## config.mk

```make
export PLATFORM = asap7
export DESIGN_NAME = timer_arbiter
export DESIGN_NICKNAME = d
export VERILOG_FILES = /design/src/rtl/timer_arbiter_pkg.sv /design/src/rtl/timer_arbiter_rr_arbiter.sv /design/src/rtl/timer_arbiter.sv
export SDC_FILE = /design/constraint.sdc
export NUM_CORES = 1
export LEC_CHECK = 0
export BUFFER_PORTS_ARGS = -buffer_cell BUFx2_ASAP7_75t_R
export CAP_MARGIN = 0
export CORE_MARGIN = 1
export CORE_UTILIZATION = 35
export CORNER = TC
export CTS_BUF_LIST = BUFx2_ASAP7_75t_R BUFx4_ASAP7_75t_R BUFx8_ASAP7_75t_R
export DETAILED_ROUTE_END_ITERATION = 10
export PLACE_DENSITY = 0.7
export SLEW_MARGIN = 20
export SYNTH_ARGS = -nofsm -noshare
export SYNTH_HDL_FRONTEND = slang
export SYNTH_SLANG_ARGS = --single-unit
```

## constraint.sdc

```tcl
# times in ps, capacitances in fF
create_clock -name clk -period 1007 [get_ports clk]
set_clock_uncertainty 10 [all_clocks]
set_input_delay 151.05 -clock clk [delete_from_list [all_inputs] [get_ports clk]]
set_output_delay 151.05 -clock clk [all_outputs]
set_load 0.5 [all_outputs]
```

## src/rtl/timer_arbiter_pkg.sv

```systemverilog
// Shared types and defaults for the round-robin timer arbiter.
package timer_arbiter_pkg;

  localparam int unsigned DEFAULT_WIDTH = 33;

  typedef enum logic [1:0] {
    ST_IDLE = 2'd0,
    ST_RUN  = 2'd1,
    ST_DONE = 2'd2
  } state_e;

endpackage

```

## src/rtl/timer_arbiter_rr_arbiter.sv

```systemverilog
// Combinational round-robin pick: first set request bit after ptr, wrapping modulo N.
module rr_arbiter
  import timer_arbiter_pkg::*;
#(
  parameter int unsigned N   = 4,
  parameter int unsigned IDW = $clog2(N)
) (
  input  logic [N-1:0]   req,
  input  logic [IDW-1:0] ptr,
  output logic           valid_c,
  output logic [IDW-1:0] winner_c
);

  always_comb begin
    int unsigned idx;
    idx      = 0;
    valid_c  = 1'b0;
    winner_c = '0;
    for (int unsigned i = 0; i < N; i++) begin
      idx = (32'(ptr) + 32'd1 + i) % N;
      if (!valid_c && req[idx[IDW-1:0]]) begin
        valid_c  = 1'b1;
        winner_c = idx[IDW-1:0];
      end
    end
  end

endmodule

```

## src/rtl/timer_arbiter.sv

```systemverilog
// One down-counting timer shared round-robin between N requesters, with done pulse and toggle.
module timer_arbiter
  import timer_arbiter_pkg::*;
#(
  parameter int unsigned N     = 4,
  parameter int unsigned WIDTH = DEFAULT_WIDTH,
  parameter int unsigned IDW   = $clog2(N)
) (
  input  logic               clk,
  input  logic               rst_n,
  input  logic [N-1:0]       req,
  input  logic [N*WIDTH-1:0] delay,
  output logic [N-1:0]       done,
  output logic               busy,
  output logic [IDW-1:0]     grant_id,
  output logic [WIDTH-1:0]   count,
  output logic               toggle
);

  state_e           state_q, state_d;
  logic [WIDTH-1:0] count_q, count_d;
  logic [IDW-1:0]   grant_q, grant_d;
  logic [IDW-1:0]   rr_ptr_q, rr_ptr_d;
  logic [N-1:0]     done_q, done_d;
  logic             busy_q, busy_d;
  logic             toggle_q, toggle_d;

  logic             arb_valid_c;
  logic [IDW-1:0]   arb_id_c;
  logic [WIDTH-1:0] delay_sel_c;

  rr_arbiter #(.N(N), .IDW(IDW)) u_rr (
    .req      (req),
    .ptr      (rr_ptr_q),
    .valid_c  (arb_valid_c),
    .winner_c (arb_id_c)
  );

  assign delay_sel_c = delay[32'(arb_id_c)*WIDTH +: WIDTH];

  always_ff @(posedge clk or negedge rst_n) begin
    if (!rst_n) begin
      state_q  <= ST_IDLE;
      count_q  <= '0;
      grant_q  <= '0;
      rr_ptr_q <= IDW'(N - 1);
      done_q   <= '0;
      busy_q   <= 1'b0;
      toggle_q <= 1'b0;
    end else begin
      state_q  <= state_d;
      count_q  <= count_d;
      grant_q  <= grant_d;
      rr_ptr_q <= rr_ptr_d;
      done_q   <= done_d;
      busy_q   <= busy_d;
      toggle_q <= toggle_d;
    end
  end

  // Cancel (owner drops req) takes priority over expiry in RUN.
  always_comb begin
    state_d  = state_q;
    count_d  = count_q;
    grant_d  = grant_q;
    rr_ptr_d = rr_ptr_q;
    done_d   = '0;
    busy_d   = busy_q;
    toggle_d = toggle_q;
    case (state_q)
      ST_IDLE: begin
        count_d = '0;
        busy_d  = 1'b0;
        if (arb_valid_c) begin
          state_d  = ST_RUN;
          count_d  = delay_sel_c;
          grant_d  = arb_id_c;
          rr_ptr_d = arb_id_c;
          busy_d   = 1'b1;
        end
      end
      ST_RUN: begin
        if (!req[grant_q]) begin
          state_d = ST_IDLE;
          count_d = '0;
          busy_d  = 1'b0;
        end else if (count_q == '0) begin
          state_d  = ST_DONE;
          done_d   = N'(1) << grant_q;
          toggle_d = ~toggle_q;
        end else begin
          count_d = count_q - WIDTH'(1);
        end
      end
      ST_DONE: begin
        state_d = ST_IDLE;
        count_d = '0;
        busy_d  = 1'b0;
      end
      default: begin
        state_d = ST_IDLE;
        count_d = '0;
        busy_d  = 1'b0;
      end
    endcase
  end

  assign done     = done_q;
  assign busy     = busy_q;
  assign grant_id = grant_q;
  assign count    = count_q;
  assign toggle   = toggle_q;

endmodule

```

==> summary.md, run 1 <==
| Metric | Value |
|---|---|
| Drt total wl | `about 1.7 mm` |
| Count of input and output buffers | `~180` |
| Peak supply drop | `1.63 mV` |
| CTS tree | `done` |
| Cell Count, Final, Fillers Out | `762` |
| Die width | `approximately 15 um` |
| WL M4 | `between 150 and 200 um` |
| Main combinational cell family by area after synthesis | `compound AO/OA/AOI/OAI gates` |
| Period Utilization, post-route | `45.0%` |
| CTS root buf | `BUFx4` |
| Cell variety after synth | `34` |
| Crit path capture type | `flop` |
| Row Count | `between 40 and 50` |
| Slew Limit Fails | `0` |
| Ys Warns | `1` |
| DR WL/cell | `roughly 2.3 um` |
| FMAX | `2200 MHz` |
| Maxcap violations | `0` |
| Nets@finish | `807` |
| Drt pass-1 iters | `4` |
| Antenna cell count | `0` |
| RSZ-0062 raised after global routing | `false` |
| WL M3 | `789 um` |
| Least-Margin Pin Slew | `roughly 230 ps` |
| Grt ovf | `0` |
| Area Overhead vs Synth | `28.1%` |
| IO Pins | `179` |
| Worst slew margin | `between 20% and 30%` |
| Final Util | `about 46%` |
| Critical Path Source Type | `input port` |
| Critical path's slowest cell | `AO21x1` |
| Cells after synthesis | `472` |
| Pwr Density | `5700 nW/um2` |
| Vias | `5385` |
| Clock slew at reported path FFs | `around 28 ps` |
| Die Area | `about 220 um2` |
| Via-to-Cell Ratio | `7.07` |
| Overall Global Routing Usage | `9.54%` |
| Hold/Removal Path Class | `reg2reg` |
| Setup violations, final | `0` |
| Compound-Gate Fraction of Synth Area | `30.5%` |
| Crit-path cells | `BUFx2 -> INVx1 -> AO21x1 -> OAI21x1 -> BUFx3 -> AND2x2 -> OR3x1 -> AO32x1 -> AND2x2` |
| Gpl congestion | `0.559` |
| Fin. Hold Viols | `0` |
| Synth Register Bits | `45` |
| Outcome | `complete, no violations` |
| Inst Count DP | `754` |
| TNS Setup | `0 ps` |
| Post-CTS Hold Fix Bufs | `0` |
| Core Region | `158 um2` |
| Num CTS Buffers | `5` |
| Post-route ant nets | `0` |
| Simple-gate share of the synthesized area | `27.4%` |
| Synthesized area | `around 57 um2` |
| Crit Path Class | `in2reg` |
| Drt initial violations | `145` |
| Post-CTS Setup Inserts | `0` |
| Starting density of the core | `about 36%` |
| DRT M2 WL | `around 630 um` |
| Commonest non-fill, non-tap cell in the layout | `BUFx2` |
| First-pass GRT wire length | `2.60 mm` |
| Top sig layer | `M5` |
| Most common cell on crit path | `AND2x2` |
| DRC viols | `0` |
| Post-CTS Resized | `0` |
| Vias in the first global route | `5283` |
| Crit path time final | `454 ps` |
| Share of post-route cells with drive strength above 1 | `a little over half` |
| Critical path arrival | `498 ps` |
| Most frequent cells in the layout | `BUFx2 (179), AND2x2 (83), AO21x1 (72)` |
| Clock sink total | `45` |
| Adder-cell share of the synthesized area | `0%` |
| Data required time of the worst path | `1051 ps` |
| Die Y | `14.7 um` |
| Worst Path Max Fanout | `66` |
| Sequential share of the synthesized area | `30.0%` |
| CTS H-Tree Depth | `2` |
| LEAKAGE | `55.2 nW` |
| Critical Path Max Stage Delay | `between 50 and 60 ps` |
| Clock latency on the worst-skew pair | `a little under 60 ps` |
| Post-synthesis xor/xnor area fraction | `3.39%` |
| Dpl hpwl | `1.31 mm` |
| Largest net degree at the start of global routing | `67` |
| Mean Syn Cell Area | `0.120 um2` |
| Clk buf depth | `2` |
metrics by stage:
stage | hold slack (ps) | instance area (um2) | worst slack, ps | total power (W)
final | 59.9 | 72.8 | 553 | 0.000414
after global routing | 64.4 | 72.8 | 549 | 0.000433
after CTS | 59.5 | 72.8 | 567 | 0.000415
after detailed placement | 60.4 | 72.0 | 504 | 0.000386
after global placement | 60.5 | 72.0 | 514 | 0.000382
after floorplan | 56.9 | 58.7 | 594 | 0.000337
critical path, delay by kind of cell:
kind	cells	cell delay (ps)
simple gates	3	104
buf+inv	3	93
compound gates	3	107
cells by family after synthesis:
| kind of cell | Yosys count |
|---|---|
| AND/OR/NAND/NOR | 167 |
| AO/OA/AOI/OAI | 162 |
| buffers and inverters | 85 |
| flip-flops | 45 |
| XOR/XNOR | 12 |
| other | 1 |
layer usage:
metal | GRT usage (%) | vias up
M1 | - | 2036
M2 | 20.6 | 2821
M3 | 18.7 | 391
M4 | 3.32 | 137
M5 | 4.19 | 0
M6 | 0 | 0
M7 | 0 | -
sequential cells by signal, summed over array words and instances (netlist names):
signal / cells
count: 33
grant_id: 2
done: 4
state_q: 2
rr_ptr_q: 2
toggle: 1
busy: 1
path summary, 6_finish.rpt:
| check | from | end | slack, ps | cells after the start |
|---|---|---|---|---|
| max in group asynchronous | rst_n | rr_ptr_q[1]$_DFFE_PN1P_ | 796 | 2 |
| worst max register to register | count[0]$_DFFE_PN0P_ | count[25]$_DFFE_PN0P_ | 560 | 8 |
| worst max-delay path | req[3] | count[30]$_DFFE_PN0P_ | 553 | 9 |
| worst min-delay path | busy$_DFFE_PN0P_ | busy$_DFFE_PN0P_ | 60 | 2 |
| min in group asynchronous | rst_n | count[14]$_DFFE_PN0P_ | 105 | 2 |
| worst min register to register | busy$_DFFE_PN0P_ | busy$_DFFE_PN0P_ | 60 | 2 |
synthesized netlist by cell type (all sizes together):
library cell   n  share of area (%)
AO32          19                3.9
AO221          3               0.77
OA22           1               0.26
OAI22          1               0.26
AND4          12                2.2
AOI22          1               0.26
AO21          72                 11
INV           51                4.1
NOR2          11                1.7
DFFASRHQN     45                 30
AO222         11                3.4
TIEHI          1              0.077
OAI21          2               0.41
AND3          20                3.1
AND5           9                2.2
OA211         24                4.9
OR3           12                1.8
AND2          83                 13
AOI21          4               0.82
XNOR2         12                3.4
NAND3          1               0.28
BUF           34                4.5
OR2            6                1.1
NOR3           1               0.28
NAND2         10                1.6
OR4            2               0.36
OA222          1               0.31
OA21          23                4.1
area by class of cell:
| cell class | instances | area, um2 |
|---|---|---|
| sequential | 45 | 17.1 |
| tap | 92 | 2.68 |
| timing repair buffer | 180 | 13.2 |
| inverter | 51 | 2.30 |
| fill | 888 | 84.9 |
| clock inverter | 2 | 0.175 |
| tie | 45 | 1.97 |
| multi-input combinational | 341 | 34.8 |
| clock buffer | 6 | 0.583 |
power by group:
| group | leakage, nW | switching [W] | internal (W) |
|---|---|---|---|
| clock | 0.870 | 0.0000187 | 0.0000111 |
| sequential | 7.20 | 0.0000258 | 0.0000739 |
| combinational | 47.1 | 0.000127 | 0.000158 |
No activity file was read; power rests on OpenSTA's default activity.
==> inputs of run 2 (changes only) <==
PLACE_DENSITY = 0.73   (was 0.7)
clock period = 365 ps   (was 1007 ps; I/O delays follow)
==> run 2 against run 1 <==
Net effect:
- via count up 3.5%
- non-clock buffer count is 37 higher
- setup slack lost 550 ps
- core utilization grew 2.2 points
- sequential share of layout area fell by 1.1 points
- register-to-register slack lost 550 ps
- largest cell class unchanged
- global-route usage is 0.086 points lower
- routed wire length is 0.64% higher
- sequential power grew to 2.6 times the previous value
==> summary.md, run 2 (synthesis gave the netlist of run 1 again) <==
| Metric | Value |
|---|---|
| Outcome | `complete, no violations (unchanged)` |
| Final Util | `48.3% (was 46.2%)` |
| Cell Area, Placed | `75.2 um2 (was 72.0 um2)` |
| Post-CTS Hold Fix Bufs | `0 (unchanged)` |
| Drt initial violations | `147 (was 145)` |
| Dpl hpwl | `1.38 mm (was 1.31 mm)` |
| Peak supply drop | `3.92 mV (was 1.63 mV)` |
| Critical Path Source Type | `flop (was input port)` |
| Crit path capture type | `flop (unchanged)` |
| WL M4 | `243 um (was 171 um)` |
| Starting density of the core | `36.0% (unchanged)` |
| LEAKAGE | `60.3 nW (was 55.2 nW)` |
| Die Y | `14.7 um (unchanged)` |
| Most frequent cells in the layout | `BUFx2 (179), AND2x2 (83), AO21x1 (72) (unchanged)` |
| Clock sink total | `45 (unchanged)` |
| DRC viols | `0 (unchanged)` |
| CTS root buf | `BUFx4 (unchanged)` |
| Antenna cell count | `0 (unchanged)` |
| Vias in the first global route | `5309 (was 5283)` |
| Hold/Removal Path Class | `in2async (was reg2reg)` |
| Setup violations, final | `0 (unchanged)` |
| CTS H-Tree Depth | `2 (unchanged)` |
| Worst slew margin | `56.0% (was 28.6%)` |
| Vias | `5575 (was 5385)` |
| Nets@finish | `844 (was 807)` |
| Drt total wl | `1.74 mm (was 1.73 mm)` |
| RSZ-0062 raised after global routing | `false (unchanged)` |
| R2R depth | `8 (unchanged)` |
| Hold Slack | `2.06 ps (was 59.9 ps)` |
| Num CTS Buffers | `5 (unchanged)` |
| TNS Setup | `0 ps (unchanged)` |
| Largest register FFs | `33 (unchanged)` |
| FF-to-FF Start | `count[4]$_DFFE_PN0P_ (was count[0]$_DFFE_PN0P_)` |
| First-pass GRT wire length | `2.58 mm (was 2.60 mm)` |
| Die width | `14.7 um (unchanged)` |
| Pwr Density | `16000 nW/um2 (was 5700 nW/um2)` |
| Crit Path Class | `reg2reg (was in2reg)` |
| Slew Limit Fails | `0 (unchanged)` |
| Row Count | `46 (unchanged)` |
| Maxcap violations | `0 (unchanged)` |
| Critical Path Source | `count[4]$_DFFE_PN0P_ (was req[3])` |
| Count of input and output buffers | `178 (unchanged)` |
| Overall Global Routing Usage | `9.45% (was 9.54%)` |
| Largest net degree at the start of global routing | `37 (was 67)` |
| Register-to-register setup slack | `7 ps (was 560 ps)` |
| CTS tree | `done (unchanged)` |
| DRT M2 WL | `592 um (was 633 um)` |
| Core Region | `158 um2 (unchanged)` |
| Period Utilization, post-route | `98.0%` |
| Data required time of the worst path | `411 ps (was 1051 ps)` |
| Worst Path Max Fanout | `11 (was 66)` |
| Clock latency on the worst-skew pair | `58 ps (was 59 ps)` |
| Drt pass-1 iters | `4 (unchanged)` |
| Fillers | `867 (was 888)` |
| Fin. Hold Viols | `0 (unchanged)` |
| Least-Margin Pin Slew | `141 ps (was 229 ps)` |
| IO Pins | `179 (unchanged)` |
| FMAX | `approximately 2800 MHz` |
| Finished Cell Area | `76.2 um2 (was 72.8 um2)` |
| Critical Path End | `count[29]$_DFFE_PN0P_ (was count[30]$_DFFE_PN0P_)` |
| Post-route ant nets | `0 (unchanged)` |
| Gpl congestion | `0.597 (was 0.559)` |
| Crit path time final | `358 ps` |
| Via-to-Cell Ratio | `6.98 (was 7.07)` |
| Critical path arrival | `403 ps (was 498 ps)` |
| WL M3 | `789 um (unchanged)` |
| Commonest non-fill, non-tap cell in the layout | `BUFx2 (unchanged)` |
| DR WL/cell | `2.18 um (was 2.27 um)` |
| Clock slew at reported path FFs | `26 ps (was 28 ps)` |
| Grt ovf | `0 (unchanged)` |
| Reg-to-reg endpoint | `count[29]$_DFFE_PN0P_ (was count[25]$_DFFE_PN0P_)` |
| Area Overhead vs Synth | `34.1% (was 28.1%)` |
| Clk buf depth | `2 (unchanged)` |
| Share of post-route cells with drive strength above 1 | `55.3% (was 52.8%)` |
| Die Area | `217 um2 (unchanged)` |
## run 2: power by group
group          switching [W]  internal, W  total [W]  leakage [nW]
Clock              0.0000486    0.0000379  0.0000865         0.981
Sequential         0.0000520     0.000204   0.000256          7.20
Combinational       0.000390     0.000489   0.000880          52.1
## run 2: layout make-up
type                            instances  area (um2)  share of cell area, %
Multi-Input combinational cell        341        34.8                   45.7
Sequential cell                        45        17.1                   22.4
Tap cell                               92        2.68                   3.52
Clock inverter                          1      0.0729                 0.0957
Clock buffer                            7       0.758                  0.995
Inverter                               51        2.30                   3.02
Timing Repair Buffer                  217        16.5                   21.7
Tie cell                               45        1.97                   2.58
## run 2: metal layers
layer / up-vias / global-route usage [%] / part of all wire, %
M1: 2110 / - / -
M2: 2911 / 20.9 / 34
M3: 443 / 18.2 / 45
M4: 111 / 3.59 / 14
M5: 0 / 3.59 / 6.6
M6: 0 / 0 / 0
M7: - / 0 / 0
## run 2: how the worst min path moves through the flow
stage / start / end / slack, ps / cells after the start
finish: rst_n / count[15]$_DFFE_PN0P_ / 2 / 1
global placement: rr_ptr_q[0]$_DFFE_PN1P_ / rr_ptr_q[0]$_DFFE_PN1P_ / 60 / 1
floorplan: rst_n / rr_ptr_q[0]$_DFFE_PN1P_ / 18 / 0
global route: rst_n / count[15]$_DFFE_PN0P_ / 1 / 1
detailed placement: busy$_DFFE_PN0P_ / busy$_DFFE_PN0P_ / 60 / 2
CTS: rst_n / count[15]$_DFFE_PN0P_ / 4 / 1
## run 2: metrics by stage
step / total power (W) / cells / setup slack, ps
6_report: 0.00122 / 799 / 7.46
5_1_grt: 0.00127 / 799 / 0.874
4_1_cts: 0.00122 / 797 / 7.51
3_5_place_dp: 0.00113 / 789 / 2.38
3_3_place_gp: 0.00112 / 789 / 7.15
2_1_floorplan: 0.000929 / 516 / 9.91
## run 2: repair_timing
item | in CTS | in global routing
resized for setup | 0 | 0
setup buffers | 0 | 2
endpoints found under the setup margin | 0 | 3
## run 2: worst max-delay path, stage by stage, from the launching register on
cell and delay, ps:
DFFASRHQNx1 70, AND5x2 47, AND4x2 44, BUFx3 32, AND2x2 32, AND5x1 45
NOR2x1 11, AO222x2 42, AND2x2 20
==> inputs of run 3 (changes only) <==
CORE_ASPECT_RATIO = 1.75   (was unset)
==> run 3 against run 2 <==
Net effect:
- global-route usage about the same
- largest power group unchanged
- largest cell class unchanged
- clock power decreased by 12%
- core utilization decreased by 0.37 points
- hold slack got worse by 1.7 ps
- highest routed layer unchanged
- clock-buffer cell count decreased by 2
==> summary.md, run 3 (synthesis gave the netlist of run 1 again) <==
| Metric | Value |
|---|---|
| Outcome | `complete, no violations (unchanged)` |
| CTS tree | `done (unchanged)` |
| Dpl hpwl | `1.41 mm (was 1.38 mm)` |
| Starting density of the core | `35.5% (was 36.0%)` |
| Peak supply drop | `4.42 mV (was 3.92 mV)` |
| Antenna cell count | `0 (unchanged)` |
| Least-Margin Pin Slew | `127 ps (was 141 ps)` |
| Cell Count, Final, Fillers Out | `826 (was 799)` |
| Cell Area, Placed | `76.1 um2 (was 75.2 um2)` |
| WL M4 | `142 um (was 243 um)` |
| Num CTS Buffers | `5 (unchanged)` |
| Period Utilization, post-route | `98.8% (was 98.0%)` |
| Critical Path Max Stage Delay | `70 ps (about the same)` |
| Most frequent cells in the layout | `BUFx2 (178), AND2x2 (83), AO21x1 (72) (was BUFx2 (179), AND2x2 (83), AO21x1 (72))` |
| Slew Limit Fails | `0 (unchanged)` |
| Core Region | `160 um2 (was 158 um2)` |
| Critical path's slowest cell | `DFFASRHQNx1 (unchanged)` |
| Pwr Total | `0.00121 W (was 0.00122 W)` |
| Crit path capture type | `flop (unchanged)` |
| DRT M2 WL | `545 um (was 592 um)` |
| Crit-path cells | `AND5x2 -> AND4x2 -> AND4x2 -> NAND2x2 -> OR2x6 -> INVx6 -> OAI22x1 -> AO222x2 (was AND5x2 -> AND4x2 -> BUFx3 -> AND2x2 -> AND5x1 -> NOR2x1 -> AO222x2 -> AND2x2)` |
| Post-CTS Hold Fix Bufs | `0 (unchanged)` |
| Inst Count DP | `819 (was 789)` |
| Most common cell on crit path | `AND4x2 (was AND2x2)` |
| Worst slew margin | `60.2% (was 56.0%)` |
| Critical Path Source Type | `flop (unchanged)` |
| FMAX | `2770 MHz (was 2800 MHz)` |
| IO Pins | `179 (unchanged)` |
| Die Y | `18.8 um (was 14.7 um)` |
| Maxcap violations | `0 (unchanged)` |
| RSZ-0062 raised after global routing | `false (unchanged)` |
| Overall Global Routing Usage | `9.47% (was 9.45%)` |
| CTS root buf | `BUFx4 (unchanged)` |
| R2R depth | `8 (unchanged)` |
| Commonest non-fill, non-tap cell in the layout | `BUFx2 (unchanged)` |
| Clock latency on the worst-skew pair | `58 ps (about the same)` |
| Register-to-register setup slack | `4 ps (was 7 ps)` |
| Finished Cell Area | `76.7 um2 (was 76.2 um2)` |
| Count of input and output buffers | `178 (unchanged)` |
| Setup violations, final | `0 (unchanged)` |
| WL M3 | `946 um (was 789 um)` |
| Hold/Removal Path Class | `in2async (unchanged)` |
| CTS H-Tree Depth | `2 (unchanged)` |
| Critical Path Source | `count[2]$_DFFE_PN0P_ (was count[4]$_DFFE_PN0P_)` |
| Post-CTS Setup Inserts | `0 (unchanged)` |
| Critical path arrival | `407 ps (was 403 ps)` |
| Clock sink total | `45 (unchanged)` |
| Row Count | `62 (was 46)` |
| Grt ovf | `0 (unchanged)` |
| Crit path time final | `361 ps (was 358 ps)` |
| Largest register FFs | `33 (unchanged)` |
| Nets@finish | `840 (was 844)` |
| Clock slew at reported path FFs | `27 ps (was 26 ps)` |
| Share of post-route cells with drive strength above 1 | `55.0% (was 55.3%)` |
| Fin. Hold Viols | `0 (unchanged)` |
| Vias | `5454 (was 5575)` |
| Fillers | `921 (was 867)` |
| DRC viols | `0 (unchanged)` |
| Data required time of the worst path | `412 ps (was 411 ps)` |
| Clk buf depth | `2 (unchanged)` |
| Area Overhead vs Synth | `35.1% (was 34.1%)` |
| Drt total wl | `1.74 mm (about the same)` |
| Largest net degree at the start of global routing | `43 (was 37)` |
| Gpl congestion | `0.550 (was 0.597)` |
| Post-route ant nets | `0 (unchanged)` |
| Pwr Density | `15800 nW/um2 (was 16000 nW/um2)` |
| FF-to-FF Start | `count[2]$_DFFE_PN0P_ (was count[4]$_DFFE_PN0P_)` |
| TNS Setup | `0 ps (unchanged)` |
| Crit Path Class | `reg2reg (unchanged)` |
| LEAKAGE | `59.8 nW (was 60.3 nW)` |
| DR WL/cell | `2.11 um (was 2.18 um)` |
| Drt pass-1 iters | `4 (unchanged)` |
| Reg-to-reg endpoint | `count[25]$_DFFE_PN0P_ (was count[29]$_DFFE_PN0P_)` |
| First-pass GRT wire length | `2.68 mm (was 2.58 mm)` |
| Die Area | `219 um2 (was 217 um2)` |
| Via-to-Cell Ratio | `6.60 (was 6.98)` |
| Die width | `11.6 um (was 14.7 um)` |
| Drt initial violations | `87 (was 147)` |
| Vias in the first global route | `5501 (was 5309)` |
| Post-CTS Resized | `0 (unchanged)` |
| Worst Path Max Fanout | `32 (was 11)` |
[run 3: cell types whose count changed in the layout (fill, tap and decap cells not counted)]
| cell | previous run | this run |
|---|---|---|
| BUFx2 | 179 | 178 |
| INVx2 | 0 | 1 |
| BUFx6f | 2 | 5 |
| BUFx3 | 37 | 30 |
| BUFx8 | 1 | 0 |
[run 3: metrics by stage]
stage / hold WS, ps / setup slack, ps / utilization [%]
finish: 0.381 / 4.38 / 48.0
global route: 1.24 / 1.21 / 48.0
CTS: 2.33 / 8.14 / 48.0
detailed placement: 61.2 / 1.09 / 47.6
global placement: 60.7 / 7.95 / 47.6
floorplan: 18.1 / 9.91 / -
[run 3: worst max-delay path by stage]
stage	to	slack, ps	cells past startpoint
floorplan	done[3]$_DFF_PN0_	10	8
global placement	count[13]$_DFFE_PN0P_	8	9
detailed placement	count[13]$_DFFE_PN0P_	1	9
CTS	count[11]$_DFFE_PN0P_	8	7
global route	count[11]$_DFFE_PN0P_	1	7
finish	count[25]$_DFFE_PN0P_	4	8
[run 3: layout make-up]
cell class | instances | area, um2 | area share [%]
multi-input cells | 341 | 34.8 | 45.4
flip-flops and latches | 45 | 17.1 | 22.2
repair buffers | 213 | 16.3 | 21.3
well taps | 124 | 3.62 | 4.71
inverters | 51 | 2.30 | 3.00
tie cells | 45 | 1.97 | 2.56
clock buffers | 5 | 0.510 | 0.665
clock inverters | 2 | 0.131 | 0.171
[run 3: power breakdown]
group | internal (W) | switching, W
clock | 0.0000269 | 0.0000491
sequential | 0.000204 | 0.0000491
combinational | 0.000489 | 0.000392
total | 0.000719 | 0.000491
[run 3: metal layers]
metal  track usage [%]  part of all wire, %  vias to the layer above
M1                   -                    -                     2101
M2                17.3                   31                     2894
M3                21.8                   54                      350
M4                2.27                  8.1                      109
M5                4.17                  6.3                        0
M6                   0                    0                        0
M7                   0                    0                        -
[run 3: worst max-delay path: cells and delay by family (launching register included)]
family                 cells  cell delay (ps)
and+or+nand+nor            5              197
AOI/OAI and AO/OA          2               54
buffers and inverters      1               18
DFF                        1               70
